==> config.mk <==
export PLATFORM = ihp-sg13g2
export DESIGN_NAME = booth_bist_ctrl
export DESIGN_NICKNAME = d
export VERILOG_FILES = /design/src/rtl/booth_bist_ctrl.sv
export SDC_FILE = /design/constraint.sdc
export NUM_CORES = 1
export LEC_CHECK = 0
export ABC_AREA = 1
export BUFFER_PORTS_ARGS = -buffer_cell sg13g2_buf_2
export CAP_MARGIN = 0
export CORE_MARGIN = 18
export CORE_UTILIZATION = 64
export CTS_BUF_LIST = sg13g2_buf_16
export DETAILED_ROUTE_END_ITERATION = 8
export PLACE_DENSITY = 0.94
export SYNTH_ARGS = -nofsm -noshare
export SYNTH_HDL_FRONTEND = slang
export SYNTH_SLANG_ARGS = --single-unit
export TNS_END_PERCENT = 1
==> constraint.sdc <==
create_clock -name clk -period 4.7 [get_ports clk]
set_clock_uncertainty 0.2 [all_clocks]
set_input_delay 0.235 -clock clk [delete_from_list [all_inputs] [get_ports clk]]
set_output_delay 0.235 -clock clk [all_outputs]
set_load 0.05 [all_outputs]
==> src/rtl/booth_bist_ctrl.sv <==
// booth_bist_ctrl: BIST sequencer that sweeps all operand pairs through a signed multiplier, checks and signs the products
module booth_bist_ctrl #(
    parameter int WIDTH = 4,
    parameter int TIMEOUT = 16,
    parameter logic [2*WIDTH-1:0] MISR_TAPS = 8'hB8
) (
    input  logic               clk,
    input  logic               rst_n,
    input  logic               bist_en,
    output logic [WIDTH-1:0]   mul_a,
    output logic [WIDTH-1:0]   mul_b,
    output logic               mul_start,
    input  logic               mul_busy,
    input  logic [2*WIDTH-1:0] mul_product,
    output logic               done,
    output logic               pass,
    output logic               timeout,
    output logic [7:0]         err_count,
    output logic [2*WIDTH-1:0] signature
);
    localparam int PW = 2 * WIDTH;

    typedef enum logic [2:0] {IDLE, LAUNCH, WAIT_BUSY, WAIT_DONE, CHECK, FINISH} state_t;

    state_t state, state_d;
    logic [PW-1:0] vec, vec_d, sig_d, expected;
    logic signed [PW-1:0] sa, sb;
    logic [7:0] tcnt, tcnt_d, err_d;
    logic to_d, done_d, pass_d, tcnt_last;

    assign mul_a = vec[PW-1:WIDTH];
    assign mul_b = vec[WIDTH-1:0];
    assign sa = {{WIDTH{mul_a[WIDTH-1]}}, mul_a};
    assign sb = {{WIDTH{mul_b[WIDTH-1]}}, mul_b};
    assign expected = sa * sb;
    assign tcnt_last = tcnt == 8'(TIMEOUT - 1);

    // next-state, vector sequencing, timeout, error counting and MISR update
    always_comb begin
        state_d = state;
        vec_d   = vec;
        tcnt_d  = tcnt;
        err_d   = err_count;
        sig_d   = signature;
        to_d    = timeout;
        if (!bist_en) state_d = IDLE;
        else case (state)
            IDLE: begin
                vec_d   = '0;
                err_d   = '0;
                sig_d   = '0;
                to_d    = 1'b0;
                state_d = LAUNCH;
            end
            LAUNCH: begin
                tcnt_d  = '0;
                state_d = WAIT_BUSY;
            end
            WAIT_BUSY: begin
                tcnt_d = tcnt + 8'd1;
                if (mul_busy) state_d = WAIT_DONE;
                else if (tcnt_last) begin
                    to_d    = 1'b1;
                    state_d = FINISH;
                end
            end
            WAIT_DONE: begin
                tcnt_d = tcnt + 8'd1;
                if (!mul_busy) state_d = CHECK;
                else if (tcnt_last) begin
                    to_d    = 1'b1;
                    state_d = FINISH;
                end
            end
            CHECK: begin
                err_d   = (mul_product != expected && err_count != 8'hFF) ? err_count + 8'd1 : err_count;
                sig_d   = {signature[PW-2:0], ^(signature & MISR_TAPS)} ^ mul_product;
                vec_d   = &vec ? vec : vec + PW'(1);
                state_d = &vec ? FINISH : LAUNCH;
            end
            default: ;
        endcase
        done_d = state_d == FINISH;
        pass_d = done_d && err_d == 8'd0 && !to_d;
    end

    // state and result registers; start pulse is registered off the next state
    always_ff @(posedge clk or negedge rst_n) begin
        if (!rst_n) begin
            state     <= IDLE;
            vec       <= '0;
            tcnt      <= '0;
            err_count <= '0;
            signature <= '0;
            timeout   <= 1'b0;
            done      <= 1'b0;
            pass      <= 1'b0;
            mul_start <= 1'b0;
        end else begin
            state     <= state_d;
            vec       <= vec_d;
            tcnt      <= tcnt_d;
            err_count <= err_d;
            signature <= sig_d;
            timeout   <= to_d;
            done      <= done_d;
            pass      <= pass_d;
            mul_start <= state_d == LAUNCH;
        end
    end
endmodule

==> ihp-sg13g2_excerpts/config.mk <==
# From ihp-sg13g2/config.mk (excerpt)
# A value set with ?= is a default, which the design's own settings replace.
export DONT_USE_CELLS += \
sg13g2_lgcp_1 \
sg13g2_sighold \
sg13g2_slgcp_1 \
sg13g2_dfrbp_2
export CORE_MARGIN ?= 17.5
export PLACE_DENSITY ?= 0.65
export MIN_ROUTING_LAYER    ?= Metal2
export MAX_ROUTING_LAYER    ?= Metal5
==> ihp-sg13g2_excerpts/tech.lef <==
# From ihp-sg13g2/lef/sg13g2_tech.lef (excerpt)
LAYER Metal1
  TYPE ROUTING ;
  DIRECTION HORIZONTAL ;
  PITCH 0.42 ;
  WIDTH 0.16 ;
END Metal1
LAYER Metal2
  TYPE ROUTING ;
  DIRECTION VERTICAL ;
  PITCH 0.48 ;
  WIDTH 0.20 ;
END Metal2
LAYER Metal3
  TYPE ROUTING ;
  DIRECTION HORIZONTAL ;
  PITCH 0.42 ;
  WIDTH 0.20 ;
END Metal3
LAYER Metal4
  TYPE ROUTING ;
  DIRECTION VERTICAL ;
  PITCH 0.48 ;
  WIDTH 0.20 ;
END Metal4
LAYER Metal5
  TYPE ROUTING ;
  DIRECTION HORIZONTAL ;
  PITCH 0.42 ;
  WIDTH 0.20 ;
END Metal5
# From ihp-sg13g2/lef/sg13g2_stdcell.lef (excerpt)
SITE CoreSite
  CLASS CORE ;
  SIZE 0.48 BY 3.78 ;
END CoreSite
==> ihp-sg13g2_excerpts/setRC.tcl <==
# From ihp-sg13g2/setRC.tcl (excerpt)
# kohm/um and pF/um, for estimates until the routed wires are extracted.
set_layer_rc -layer Metal2 -resistance 2.53519E-03 -capacitance 1.69121E-04
set_layer_rc -layer Metal3 -resistance 1.54329E-03 -capacitance 1.82832E-04
set_layer_rc -layer Metal4 -resistance 6.31424E-04 -capacitance 1.66454E-04
set_layer_rc -layer Metal5 -resistance 6.84051E-04 -capacitance 8.57431E-05
set_wire_rc -signal -resistance 2.07259E-03 -capacitance 1.73072E-04
set_wire_rc -clock -resistance 2.48603E-03 -capacitance 1.44812E-04
==> ihp-sg13g2_excerpts/cells.lib <==
/* Excerpt of the cell library that the flow read, with its values unchanged. Cells: for some kinds
   of gate, the type with the most instances after synthesis (run 1). Some cells of the worst setup
   path after layout (run 1) are included. Delay tables are given for some arcs of that path, cut to
   the rows and columns near its slews and loads. Other cells, attributes and tables are omitted. */
/* ihp-sg13g2/lib/sg13g2_stdcell_typ_1p20V_25C.lib */
library (sg13g2_stdcell_typ_1p20V_25C) {
  delay_model : table_lookup;
  capacitive_load_unit (1,pf);
  leakage_power_unit : "1pW";
  time_unit : "1ns";
  voltage_unit : "1V";
  input_threshold_pct_fall : 50;
  input_threshold_pct_rise : 50;
  nom_temperature : 25;
  nom_voltage : 1.2;
  output_threshold_pct_fall : 50;
  output_threshold_pct_rise : 50;
  slew_lower_threshold_pct_fall : 20;
  slew_lower_threshold_pct_rise : 20;
  slew_upper_threshold_pct_fall : 80;
  slew_upper_threshold_pct_rise : 80;
  operating_conditions (sg13g2_stdcell_typ_1p20V_25C) {
    process : 1;
    temperature : 25;
    voltage : 1.2;
  }
  lu_table_template (TIMING_DELAY_7x7ds1) {
    variable_1 : input_net_transition;
    variable_2 : total_output_net_capacitance;
  }
  cell (sg13g2_a21oi_1) {
    area : 9.072;
    pin (Y) {
      direction : "output";
      function : "!((A1*A2)+B1)";
      timing () {
        related_pin : "A2";
        timing_sense : negative_unate;
        timing_type : combinational;
        cell_rise (TIMING_DELAY_7x7ds1) {
          index_1 ("0.0186, 0.0966, 0.174");
          index_2 ("0.001, 0.0234");
          values ( \
            "0.0549455, 0.186451", \
            "0.0831245, 0.219637", \
            "0.100136, 0.247476" \
          );
        }
      }
    }
    pin (A1) {
      direction : "input";
      capacitance : 0.00301392;
    }
    pin (A2) {
      direction : "input";
      capacitance : 0.00304949;
    }
    pin (B1) {
      direction : "input";
      capacitance : 0.00287829;
    }
  }
  cell (sg13g2_buf_1) {
    area : 7.2576;
    pin (X) {
      direction : "output";
      function : "A";
      timing () {
        related_pin : "A";
        timing_sense : positive_unate;
        timing_type : combinational;
        cell_rise (TIMING_DELAY_7x7ds1) {
          index_1 ("0.0186, 0.0966");
          index_2 ("0.0234, 0.039, 0.0648");
          values ( \
            "0.115315, 0.158891, 0.230819", \
            "0.149228, 0.192875, 0.26469" \
          );
        }
      }
    }
    pin (A) {
      direction : "input";
      capacitance : 0.00226339;
    }
  }
  cell (sg13g2_dfrbpq_1) {
    area : 48.9888;
    cell_leakage_power : 510.516;
    pin (Q) {
      direction : "output";
      function : "IQ";
      timing () {
        related_pin : "CLK";
        timing_sense : non_unate;
        timing_type : rising_edge;
        cell_rise (TIMING_DELAY_7x7ds1) {
          index_1 ("0.0186, 0.0966");
          index_2 ("0.001, 0.0234, 0.039");
          values ( \
            "0.156312, 0.221556, 0.264872", \
            "0.193883, 0.259702, 0.303134" \
          );
        }
      }
    }
    pin (CLK) {
      direction : "input";
      capacitance : 0.00276968;
    }
    pin (D) {
      direction : "input";
      capacitance : 0.00141962;
    }
    pin (RESET_B) {
      direction : "input";
      capacitance : 0.00508666;
    }
    ff (IQ,IQN) {
      clear : "RESET_B'";
      clocked_on : "CLK";
      next_state : "D";
    }
  }
  cell (sg13g2_inv_1) {
    area : 5.4432;
    cell_leakage_power : 63.0032;
    pin (Y) {
      direction : "output";
      function : "!(A)";
      timing () {
        related_pin : "A";
        timing_sense : negative_unate;
        timing_type : combinational;
        cell_fall (TIMING_DELAY_7x7ds1) {
          index_1 ("0.0966, 0.174");
          index_2 ("0.001, 0.0234");
          values ( \
            "0.0396842, 0.11785", \
            "0.0504068, 0.151895" \
          );
        }
      }
    }
    pin (A) {
      direction : "input";
      capacitance : 0.00286745;
    }
  }
  cell (sg13g2_nand2_1) {
    area : 7.2576;
    cell_leakage_power : 81.2456;
    pin (Y) {
      direction : "output";
      function : "!(A*B)";
    }
    pin (A) {
      direction : "input";
      capacitance : 0.00288593;
    }
    pin (B) {
      direction : "input";
      capacitance : 0.00297812;
    }
  }
  cell (sg13g2_nand3_1) {
    area : 9.072;
    pin (Y) {
      direction : "output";
      function : "!(A*B*C)";
      timing () {
        related_pin : "A";
        timing_sense : negative_unate;
        timing_type : combinational;
        cell_rise (TIMING_DELAY_7x7ds1) {
          index_1 ("0.0186, 0.0966");
          index_2 ("0.001, 0.0234");
          values ( \
            "0.0256186, 0.0893872", \
            "0.0492942, 0.132368" \
          );
        }
      }
    }
    pin (A) {
      direction : "input";
      capacitance : 0.00287977;
    }
    pin (B) {
      direction : "input";
      capacitance : 0.00300949;
    }
    pin (C) {
      direction : "input";
      capacitance : 0.00297917;
    }
  }
  cell (sg13g2_nor2_2) {
    area : 10.8864;
    pin (Y) {
      direction : "output";
      function : "!(A+B)";
      timing () {
        related_pin : "A";
        timing_sense : negative_unate;
        timing_type : combinational;
        cell_rise (TIMING_DELAY_7x7ds1) {
          index_1 ("0.0186, 0.0966");
          index_2 ("0.001, 0.0234");
          values ( \
            "0.0393946, 0.106203", \
            "0.0627281, 0.136898" \
          );
        }
      }
    }
    pin (A) {
      direction : "input";
      capacitance : 0.00580332;
    }
    pin (B) {
      direction : "input";
      capacitance : 0.00560432;
    }
  }
  cell (sg13g2_nor2b_1) {
    area : 9.072;
    pin (Y) {
      direction : "output";
      function : "!(A+!B_N)";
      timing () {
        related_pin : "A";
        timing_sense : negative_unate;
        timing_type : combinational;
        cell_rise (TIMING_DELAY_7x7ds1) {
          index_1 ("0.0186, 0.0966");
          index_2 ("0.001, 0.0234");
          values ( \
            "0.035322, 0.168088", \
            "0.0582541, 0.20336" \
          );
        }
      }
    }
    pin (A) {
      direction : "input";
      capacitance : 0.00292348;
    }
    pin (B_N) {
      direction : "input";
      capacitance : 0.00226593;
    }
  }
}
### Cells and area after synthesis (run 1), for the excerpt's cell types

Cells by type:

| library cell | count | total area (um^2) |
|---|---|---|
| nand2_1 | 89 | 645.9 |
| inv_1 | 64 | 348.4 |
| nand3_1 | 59 | 535.2 |
| dfrbpq_1 | 39 | 1910.6 |
| a21oi_1 | 19 | 172.4 |
| nor2_2 | 15 | 163.3 |
| nor2b_1 | 11 | 99.8 |
| buf_1 | 2 | 14.5 |
| other types (21) | 146 | 1602.1 |
| total | 444 | 5492.2 |

### Worst setup path after layout (run 1), arc by arc

Loads are pin plus wire capacitance. Wire resistance can move a delay away from a plain table lookup.

| launch | value |
|---|---|
| path type | reg-to-reg |
| clock arrival at the launching flip-flop | 0.1578 ns |

Arc by arc:

| library cell | timing arc | transitions | wire delay to the input (ns) | input transition (ns) | fanout | load capacitance (pF) | cell delay (ns) | arrival at the output (ns) |
|---|---|---|---|---|---|---|---|---|
| dfrbpq_1 | CLK to Q | rise to rise | 0.0000 | 0.0202 | 4 | 0.0152 | 0.1984 | 0.3561 |
| buf_1 | A to X | rise to rise | 0.0001 | 0.0700 | 6 | 0.0332 | 0.1648 | 0.5210 |
| nand2_2 | A to Y | rise to fall | 0.0005 | 0.1409 | 3 | 0.0131 | 0.0910 | 0.6125 |
| inv_1 | A to Y | fall to rise | 0.0000 | 0.0679 | 1 | 0.0065 | 0.0521 | 0.6646 |
| nand2_2 | A to Y | rise to fall | 0.0001 | 0.0422 | 3 | 0.0143 | 0.0650 | 0.7297 |
| nand2_2 | A to Y | fall to rise | 0.0001 | 0.0559 | 2 | 0.0080 | 0.0411 | 0.7709 |
| nand2_1 | A to Y | rise to fall | 0.0000 | 0.0392 | 1 | 0.0071 | 0.0632 | 0.8342 |
| nand2_2 | A to Y | fall to rise | 0.0001 | 0.0571 | 3 | 0.0120 | 0.0484 | 0.8826 |
| nand2_1 | A to Y | rise to fall | 0.0001 | 0.0474 | 1 | 0.0043 | 0.0535 | 0.9362 |
| a21oi_1 | A1 to Y | fall to rise | 0.0000 | 0.0425 | 3 | 0.0117 | 0.1188 | 1.0551 |
| inv_1 | A to Y | rise to fall | 0.0001 | 0.1228 | 2 | 0.0119 | 0.0850 | 1.1402 |
| nand2_2 | B to Y | fall to rise | 0.0001 | 0.0621 | 3 | 0.0111 | 0.0548 | 1.1952 |
| [... 4 more ...] | -- | -- | -- | -- | -- | -- | -- | -- |
| nand2_2 | A to Y | rise to fall | 0.0002 | 0.0722 | 1 | 0.0099 | 0.0643 | 1.6448 |
| nand2_2 | A to Y | fall to rise | 0.0001 | 0.0487 | 2 | 0.0134 | 0.0481 | 1.6930 |
| nand2_2 | A to Y | rise to fall | 0.0001 | 0.0504 | 1 | 0.0039 | 0.0432 | 1.7364 |
| nor2b_1 | A to Y | fall to rise | 0.0000 | 0.0301 | 1 | 0.0104 | 0.0950 | 1.8314 |
| nand2_2 | A to Y | rise to fall | 0.0001 | 0.1017 | 3 | 0.0141 | 0.0844 | 1.9159 |
| nand3_1 | A to Y | fall to rise | 0.0001 | 0.0644 | 1 | 0.0070 | 0.0595 | 1.9756 |
| nand2_1 | A to Y | rise to fall | 0.0001 | 0.0597 | 2 | 0.0097 | 0.0825 | 2.0582 |
| a21oi_1 | A2 to Y | fall to rise | 0.0002 | 0.0708 | 1 | 0.0085 | 0.1189 | 2.1772 |
| nand2_1 | A to Y | rise to fall | 0.0002 | 0.0970 | 1 | 0.0075 | 0.0855 | 2.2629 |
| nor2_2 | A to Y | fall to rise | 0.0001 | 0.0646 | 1 | 0.0037 | 0.0617 | 2.3246 |
| nand2_1 | A to Y | rise to fall | 0.0000 | 0.0373 | 1 | 0.0058 | 0.0568 | 2.3815 |
| nor2_2 | B to Y | fall to rise | 0.0000 | 0.0504 | 1 | 0.0031 | 0.0462 | 2.4278 |

| end of the path | value |
|---|---|
| arrival | 2.4278 ns |
| required time | 4.5414 ns |
| path slack | 2.1136 ns |

==> results of run 1 <==
==> state kept, by name, indices dropped and copies added (netlist names) <==
| signal | flops |
|---|---|
| timeout | 1 |
| vec | 8 |
| pass | 1 |
| signature | 8 |
| err_count | 8 |
| mul_start | 1 |
| tcnt | 8 |
| state | 3 |
| done | 1 |
==> final cells by class <==
type,instances,area (um^2)
inverter,73,421
sequential,39,1910
clock buffer,9,408
clock inverter,1,5.44
fill,389,2200
timing repair buffer,47,412
multi-input combinational,325,3010
==> per-layer routing <==
metal | track usage [%] | vias to the layer above | wire [um]
Metal1 | - | 1535 | -
Metal2 | 26.4 | 1330 | 5790
Metal3 | 12.1 | 191 | 3930
Metal4 | 0.963 | 0 | 1150
Metal5 | 0 | - | 0
==> report_power, final <==
part           internal [uW]  total [uW]  switching [uW]
combinational           38.6         122            83.0
sequential               496         517            20.6
clock                    278         384             106
==> worst max-delay path, cell delays in order (launching register included) <==
cell      delay [ns]
dfrbpq_1        0.20
buf_1           0.16
nand2_2         0.09
inv_1           0.05
nand2_2         0.06
nand2_2         0.04
nand2_1         0.06
nand2_2         0.05
nand2_1         0.05
a21oi_1         0.12
inv_1           0.09
nand2_2         0.05
nand3_1         0.15
nand2_1         0.08
nand2_1         0.08
nand2_1         0.07
nand2_2         0.06
nand2_2         0.05
nand2_2         0.04
nor2b_1         0.09
nand2_2         0.08
nand3_1         0.06
nand2_1         0.08
a21oi_1         0.12
nand2_1         0.09
nor2_2          0.06
nand2_1         0.06
nor2_2          0.05
==> worst paths after layout <==
kind,from,to,depth (start not counted)
setup / recovery,vec[2]$_DFFE_PN0P_,pass$_DFF_PN0_,27
hold / removal,rst_n,err_count[4]$_DFF_PN0_,1
setup reg to reg,vec[2]$_DFFE_PN0P_,pass$_DFF_PN0_,27
hold reg to reg,tcnt[1]$_DFFE_PN0P_,tcnt[1]$_DFFE_PN0P_,2
max in group asynchronous,rst_n,vec[0]$_DFFE_PN0P_,4
min in group clk,bist_en,tcnt[0]$_DFFE_PN0P_,3
==> cells in the final DEF (no fill, tap or decap), types with 15 or more instances in the layout <==
cell	count
nand2_2	29
dfrbpq_1	39
inv_1	65
o21ai_1	19
xnor2_1	16
a21oi_1	19
nor2_1	27
buf_2	39
nand3_1	59
nand2_1	89
nor2_2	15
==> kinds of logic (layout without fill, tap and decap cells) <==
logic type | Yosys count | after routing | synth area share [%]
simple gates | 258 | 258 | 40.9
buf+inv | 80 | 130 | 10.5
compound gates | 45 | 45 | 8.03
flops | 39 | 39 | 34.8
xor+xnor | 22 | 22 | 5.81
==> stage by stage <==
step                      total power (uW)  utilization, %
final                                 1020            73.7
after global routing                  1050            73.7
after CTS                             1030            73.7
after detailed placement               638            68.8
after global placement                 631            68.8
after floorplan                        609               -
==> impl_metrics.json, run 1 <==
{
  "outcome": "finished, final reports clean",
  "post_drt_wl_per_cell_um": 22.0,
  "cts_htree_levels": 3,
  "grt_pass1_vias": 2916,
  "layoutNonFillerInstCount": 494,
  "cts_resized": 0,
  "cts_tree": "done",
  "worst-path-max-fanout": 6,
  "synth_cell_types": 29,
  "cp-start-kind": "flop",
  "fin_nets": 507,
  "clock_path_buffers": 2,
  "start_util_pct": 65.7,
  "yosysWarnings": 1,
  "grt_pass1_wl_mm": 17.6,
  "cp_data_required_time_ns": 4.54,
  "power_leakage_uw": 0.177,
  "worst_pin_slew_ns": 0.532,
  "max_freq_mhz": 387,
  "io_pins": 40,
  "first_iter_violations": 241,
  "track_usage_pct": 9.38,
  "cts_root_buf": "buf_16",
  "yosysTopAreaCell": "dfrbpq_1",
  "rsz0062_at_grt": "false",
  "num_antenna_cells": 0,
  "firstDrtPassIters": 4,
  "period_minus_slack_ns": 2.59,
  "syn_area_per_cell_um2": 12.4,
  "cts-hold-fix-buffers": 0,
  "power.density_nw_per_um2": 166,
  "slew_violations": 0,
  "vias": 3056,
  "finalSetupTns_ns": 0,
  "area_growth_pct": 12.2,
  "synth_commonest_cells": "89 x nand2_1, 64 x inv_1, 59 x nand3_1",
  "synth_seq_area_share_pct": 34.8,
  "fanout_violations": 0,
  "numPortBuffers": 39,
  "synth_area_leaders": "dfrbpq_1 35%, nand2_1 12%, nand3_1 9.7%",
  "antenna_found_initial": 0,
  "cts_buffers": 9,
  "max_slew_margin_pct": 78.8,
  "ant_nets": 0,
  "ys_ff_latch": 39,
  "routed_via_density": 6.19,
  "rows": 24,
  "cp.arrival_ns": 2.43,
  "hold_violations": 0,
  "die_height_um": 129,
  "placed_cells": 484,
  "routabilityCongestion": 0.472,
  "post-route-drc-count": 0,
  "grt.overflow.total": 0,
  "place_area_um2": 5750,
  "route.final.wire_length_mm": 10.9,
  "reg2reg_slack_ns": 2.11,
  "dpl_worst_slack_ns": 2.23,
  "crit_type": "flop to flop",
  "clock_latency_ns": 0.16,
  "fin_ws_ns": 2.11,
  "cts_setup_buffers": 0,
  "grt_start_max_net_pins": 9,
  "hpwl_mm": 8.23,
  "min_period_over_period_pct": 55.0,
  "fin_hold_ws_ns": 0.0811,
  "synth_cells": 444,
  "final_area_um2": 6160,
  "dieArea_um2": 16500,
  "path_clk_slew_ns": 0.02,
  "taps": 0,
  "vdd_drop_max_mv": 1.78,
  "cts_sinks": 39,
  "synth_top_area_share_pct": 34.8,
  "setup_viol": 0,
  "cp-end-kind": "flop",
  "synth.most_common_cell": "nand2_1",
  "ys.flop_type": "dfrbpq_1",
  "synthesis.nets": 456,
  "die_w_um": 129,
  "drive_above_1_share_pct": 22.1,
  "netlist_area_um2": 5490,
  "hp-class": "input pin to async pin",
  "maxCapViolCount": 0,
  "core_um2": 8360
}
(Power assumes the default switching activity.)
==> inputs of run 2 (changes only) <==
CORE_UTILIZATION = 54   (was 64)
PLACE_DENSITY = 0.84   (was 0.94)
clock period = 2.2 ns   (was 4.7 ns; I/O delays follow)
==> run 2 against run 1 <==
Effect of this change: the flow now finishes with violations (setup timing); register-to-register slack got worse by 2.4 ns; wire length rose by 5.2%; sequential cell count did not move; sequential power rose by 110%; first-iteration DRC count rose by 12%; via count rose by 5.5%; global-route usage fell by 1.1 points; critical endpoint unchanged; largest power group unchanged.
==> impl_metrics.json, run 2 (synthesis results as in run 1) <==
{
  "firstDrtPassIters": 4,
  "wl_metal3_mm": 4.27,
  "antenna_found_initial": 0,
  "cts_sinks": 39,
  "rsz0062_at_grt": "true",
  "start_util_pct": 55.7,
  "max_freq_mhz": 405,
  "grt_start_max_net_pins": 9,
  "cp_data_required_time_ns": 2.04,
  "io_pins": 40,
  "post-route-drc-count": 0,
  "dpl_worst_slack_ns": -0.160,
  "vdd_drop_max_mv": 7.54,
  "reg2reg_slack_ns": -0.27,
  "power_leakage_uw": 0.244,
  "worst_pin_slew_ns": 0.613,
  "slew_violations": 0,
  "die_w_um": 137,
  "outcome": "finished, violations left",
  "routed_via_density": 5.78,
  "clock_path_buffers": 2,
  "fin_ws_ns": -0.266,
  "hold_violations": 0,
  "num_antenna_cells": 0,
  "setup_viol": 9,
  "max_slew_margin_pct": 75.5,
  "grt_pass1_vias": 3053,
  "drive_above_1_share_pct": 25.1,
  "layoutNonFillerInstCount": 558,
  "final_common_cell": "nand2_1",
  "dr_wl_metal4_um": 609,
  "die_height_um": 137,
  "vias": 3225,
  "failed_checks": "setup timing",
  "cp-end-kind": "flop",
  "post_drt_wl_per_cell_um": 20.5,
  "cts_tree": "done",
  "power.density_nw_per_um2": 329,
  "hpwl_mm": 8.40,
  "rows": 26,
  "cp-start-kind": "flop",
  "ant_nets": 0,
  "fin_nets": 565,
  "route.final.wire_length_mm": 11.4,
  "placed_cells": 512,
  "hp-class": "input pin to flop",
  "first_iter_violations": 269,
  "routabilityCongestion": 0.476,
  "cp.arrival_ns": 2.31,
  "crit_type": "flop to flop",
  "area_growth_pct": 23.4,
  "cts_htree_levels": 3,
  "grt.overflow.total": 0,
  "path_clk_slew_ns": 0.02,
  "dieArea_um2": 18700,
  "period_minus_slack_ns": 2.47,
  "fanout_violations": 0,
  "grt_pass1_wl_mm": 18.2,
  "wl_metal2_mm": 6.56,
  "numPortBuffers": 39,
  "core_um2": 9860,
  "maxCapViolCount": 0,
  "layout_common_cells": "80 x nand2_1, 68 x inv_1, 59 x nand3_1",
  "worst-path-max-fanout": 5,
  "cts_buffers": 9,
  "taps": 0,
  "clock_latency_ns": 0.16,
  "top_layer": "Metal4",
  "track_usage_pct": 8.29,
  "cts_root_buf": "buf_16",
  "min_period_over_period_pct": 112
}
## run 2: cell types whose count changed in the layout (fill, tap and decap cells not counted), sizes merged
| cell | delta |
|---|---|
| inv | +6 |
| buf | +51 |
| dlygate4sd3 | +7 |
## run 2: power breakdown
group	switching [uW]	internal (uW)
Clock	236	603
Combinational	191	98.6
Sequential	40.1	1060
## run 2: stage by stage
stage	hold slack, ns	power [uW]	utilization [%]	area (um^2)	TNS, ns
6_report	0.0306	2230	68.8	6780	-1.53
5_1_grt	0.0219	2300	68.8	6780	-2.83
4_1_cts	0.0177	2230	67.9	6700	-0.425
3_5_place_dp	0.0973	1370	60.5	5970	-0.514
3_3_place_gp	0.0925	1360	60.5	5970	-0.0136
2_1_floorplan	0.00701	1300	-	5500	0
## run 2: cell type report
class,instances,area [um^2]
Timing Repair Buffer,105,900
Inverter,73,426
Fill cell,454,3080
Clock buffer,9,408
Clock inverter,7,38.1
Multi-Input combinational cell,325,3080
Sequential cell,39,1920
## run 2: final timing paths
| path | from | end | depth (start not counted) |
|---|---|---|---|
| worst max-delay path | vec[2]$_DFFE_PN0P_ | pass$_DFF_PN0_ | 25 |
| worst min-delay path | mul_product[7] | signature[7]$_DFFE_PN0P_ | 3 |
| worst max register to register | vec[2]$_DFFE_PN0P_ | pass$_DFF_PN0_ | 25 |
| worst min register to register | tcnt[3]$_DFFE_PN0P_ | tcnt[3]$_DFFE_PN0P_ | 2 |
| max in group asynchronous | rst_n | vec[1]$_DFFE_PN0P_ | 4 |
| min in group asynchronous | rst_n | err_count[5]$_DFF_PN0_ | 2 |
## run 2: timing repair
item	4_1_cts	5_1_grt
hold buffers	7	0
setup buffers	17	6
pin swaps	22	25
endpoints found under the hold margin	14	0
gates resized for setup	13	10
setup endpoints to repair	7	15
## run 2: critical path: stages, from the launching register on
cell and delay (ns):
dfrbpq_2 0.21, nand2_2 0.10, inv_2 0.05, nand2_2 0.08
nand2_2 0.06, nand2_1 0.07, nand3_1 0.08, nand3_1 0.14
nand2_2 0.06, nand2_2 0.06, nand3_1 0.08, buf_1 0.09
buf_1 0.08, nand4_1 0.12, buf_1 0.10, nand3_1 0.05
nand2_1 0.08, nand2_2 0.04, nor2_2 0.04, nor2_2 0.08
nand3_1 0.11, nand2_1 0.07, nand2b_1 0.09, nand2_2 0.04
nand3_1 0.10, nor2_2 0.08
## run 2: metal layers
metal	GRT usage [%]	vias up
Metal1	-	1656
Metal2	23.9	1443
Metal3	11.0	126
Metal4	0	0
Metal5	0	-
==> inputs of run 3 (changes only) <==
ABC_AREA = default   (was 1)
CORE_UTILIZATION = 55   (was 54)
==> run 3 against run 2 <==
Effect of this change: critical path type unchanged; the flow still finishes with violations (setup timing); critical endpoint unchanged; worst hold slack improved by 0.030 ns; die area rose by 11%; highest routed layer is now Metal5; via count rose by 42%; synthesized cell count rose by 13%; sequential cell count did not move; sequential power fell by 6%; final area rose by 22%; global-route usage rose by 2.7 points; sequential share of layout area fell by 5.2 points; total power fell by 8.1%; utilization rose by 3.8 points; non-clock buffer count rose by 102.
==> impl_metrics.json, run 3 <==
{
  "outcome": "finished, violations left",
  "failed_checks": "setup timing",
  "setup_viol": 9,
  "worst-path-max-fanout": 7,
  "io_pins": 40,
  "cp-start-kind": "flop",
  "place_area_um2": 7460,
  "clock_path_buffers": 2,
  "numPortBuffers": 39,
  "start_util_pct": 56.6,
  "dieArea_um2": 20900,
  "slew_violations": 0,
  "grt_pass1_wl_mm": 27.2,
  "power.density_nw_per_um2": 247,
  "yosysWarnings": 1,
  "worstSetupStartpoint": "vec[2]$_DFFE_PN0P_",
  "grt_start_max_net_pins": 9,
  "cp.arrival_ns": 2.53,
  "r2r-start": "vec[2]$_DFFE_PN0P_",
  "grt_pass1_vias": 4117,
  "dr_wl_metal4_mm": 2.46,
  "rsz0062_at_grt": "true",
  "synth_cell_types": 32,
  "crit_type": "flop to flop",
  "crit_end": "pass$_DFF_PN0_",
  "vias": 4565,
  "rows": 28,
  "synth_area_leaders": "dfrbpq_1 30%, o21ai_1 7.3%, nand2_1 6.2%",
  "ant_nets": 0,
  "track_usage_pct": 11.0,
  "period_minus_slack_ns": 2.72,
  "cts_sinks": 39,
  "layout_common_cells": "134 x buf_1, 62 x buf_2, 52 x nand2_1, 52 x o21ai_1, 42 x inv_1",
  "maxCapViolCount": 0,
  "cts_htree_levels": 3,
  "dpl_worst_slack_ns": -0.368,
  "worst_pin_slew_ns": 0.272,
  "ys_ff_latch": 39,
  "fanout_violations": 0,
  "hp-class": "input pin to flop",
  "reg2reg_slack_ns": -0.52,
  "route.final.wire_length_mm": 17.5,
  "min_period_over_period_pct": 124,
  "nFillCells": 513,
  "firstDrtPassIters": 4,
  "routed_via_density": 6.67,
  "ff2ff_path_depth": 18,
  "timing.rr.end": "pass$_DFF_PN0_",
  "post-route-drc-count": 0,
  "synthesis.nets": 515,
  "first_iter_violations": 609,
  "ys.flop_type": "dfrbpq_1",
  "die_height_um": 144,
  "synth_cells": 503,
  "wl_metal2_mm": 8.74,
  "fin_nets": 691,
  "max_freq_mhz": 368,
  "post_drt_wl_per_cell_um": 25.6,
  "yosysTopAreaCell": "dfrbpq_1",
  "grt.overflow.total": 0,
  "drive_above_1_share_pct": 16.1,
  "core_um2": 11400,
  "hpwl_mm": 12.2,
  "synth_commonest_cells": "55 x nand2_1, 52 x o21ai_1, 42 x nor2_1",
  "synth_top_area_share_pct": 29.5,
  "path_clk_slew_ns": 0.02,
  "clock_latency_ns": 0.16,
  "syn_area_per_cell_um2": 12.9,
  "antenna_found_initial": 0,
  "hold_violations": 0,
  "wl_metal3_mm": 6.26,
  "synth.most_common_cell": "nand2_1",
  "cts_tree": "done",
  "area_growth_pct": 28.1,
  "placed_cells": 642,
  "synth_seq_area_share_pct": 29.5,
  "netlist_area_um2": 6470,
  "taps": 0,
  "die_w_um": 144,
  "cts_buffers": 9,
  "power_leakage_uw": 0.258,
  "cp-end-kind": "flop",
  "cp_data_required_time_ns": 2.02,
  "num_antenna_cells": 0,
  "finalSetupTns_ns": -3.38,
  "final_area_um2": 8290,
  "vdd_drop_max_mv": 3.39,
  "final_common_cell": "buf_1",
  "routabilityCongestion": 0.504,
  "max_slew_margin_pct": 89.2,
  "layoutNonFillerInstCount": 684,
  "fin_ws_ns": -0.519,
  "cts_root_buf": "buf_16"
}
[run 3: changes by cell type after synthesis, sizes merged, moves of 9 or more]
cell	delta
nand3	-36
nor3	+18
a221oi	+10
inv	-37
a22oi	+21
a21o	+9
and2	+12
buf	+35
nand2	-63
xnor2	+10
o21ai	+33
[run 3: metrics by stage]
stage / hold slack (ns) / util, % / power (uW)
final: 0.0606 / 72.6 / 2050
after detailed placement: 0.112 / 65.3 / 1190
after global routing: 0.0709 / 72.6 / 2100
after global placement: 0.0970 / 65.3 / 1180
after floorplan: 0.00701 / - / 1140
after CTS: 0.0527 / 70.7 / 2050
[run 3: repair_timing]
item                                    CTS  global route
endpoints found under the hold margin     5             0
endpoints found under the setup margin    9            17
setup buffers                             4            21
hold buffers                              2             0
pin swaps                                10            25
resized for setup                        15            15
[run 3: area by class of cell]
cell class | instances | area, um^2 | share of cell area, %
repair buffers | 207 | 1770 | 21.4
flip-flops and latches | 39 | 1920 | 23.2
clock buffers | 9 | 408 | 4.92
multi-input cells | 386 | 3960 | 47.7
clock inverters | 7 | 38.1 | 0.459
inverters | 36 | 198 | 2.38
[run 3: routing by layer]
layer,part of all wire [%],up-vias,track usage (%)
Metal5,0.26,-,0
Metal4,14,4,1.47
Metal3,36,395,13.3
Metal2,50,2034,31.8
Metal1,-,2132,-
[run 3: worst min-delay path by stage]
stage | from | end | slack (ns) | depth (start not counted)
6_report | mul_product[3] | signature[3]$_DFFE_PN0P_ | 0.06 | 5
5_1_grt | mul_product[4] | signature[4]$_DFFE_PN0P_ | 0.07 | 5
4_1_cts | mul_product[4] | signature[4]$_DFFE_PN0P_ | 0.05 | 5
3_5_place_dp | rst_n | err_count[1]$_DFF_PN0_ | 0.11 | 1
3_3_place_gp | signature[0]$_DFFE_PN0P_ | signature[0]$_DFFE_PN0P_ | 0.1 | 2
2_1_floorplan | rst_n | done$_DFF_PN0_ | 0.007 | 0
[run 3: kinds of logic (layout without fill, tap and decap cells)]
| logic type | count (synthesis) | in the layout | share of synthesized area, % |
|---|---|---|---|
| AO/OA/AOI/OAI | 123 | 123 | 19.2 |
| XOR/XNOR | 31 | 31 | 6.95 |
| buffers and inverters | 78 | 259 | 11.0 |
| flip-flops | 39 | 39 | 29.5 |
| multiplexers | 8 | 8 | 2.24 |
| AND/OR/NAND/NOR | 224 | 224 | 31.0 |
[run 3: critical path, stage by stage (launching register included)]
cell and delay, ns:
dfrbpq_2 0.24, buf_8 0.11, buf_2 0.08, nand2_2 0.05, xnor2_1 0.13, or3_1 0.19
nand3_1 0.06, nand3b_1 0.16, a221oi_1 0.21, buf_1 0.13, buf_1 0.09, and2_1 0.10
a221oi_1 0.08, buf_2 0.11, buf_1 0.07, a21o_1 0.14, nand4_1 0.07, nand3_1 0.19
nor4_2 0.18
[run 3: power by group]
group / total [uW] / switching [uW] / internal (uW)
registers: 1030 / 22.6 / 1010
clock network: 857 / 254 / 603
logic: 163 / 102 / 61.8
total: 2050 / 378 / 1670
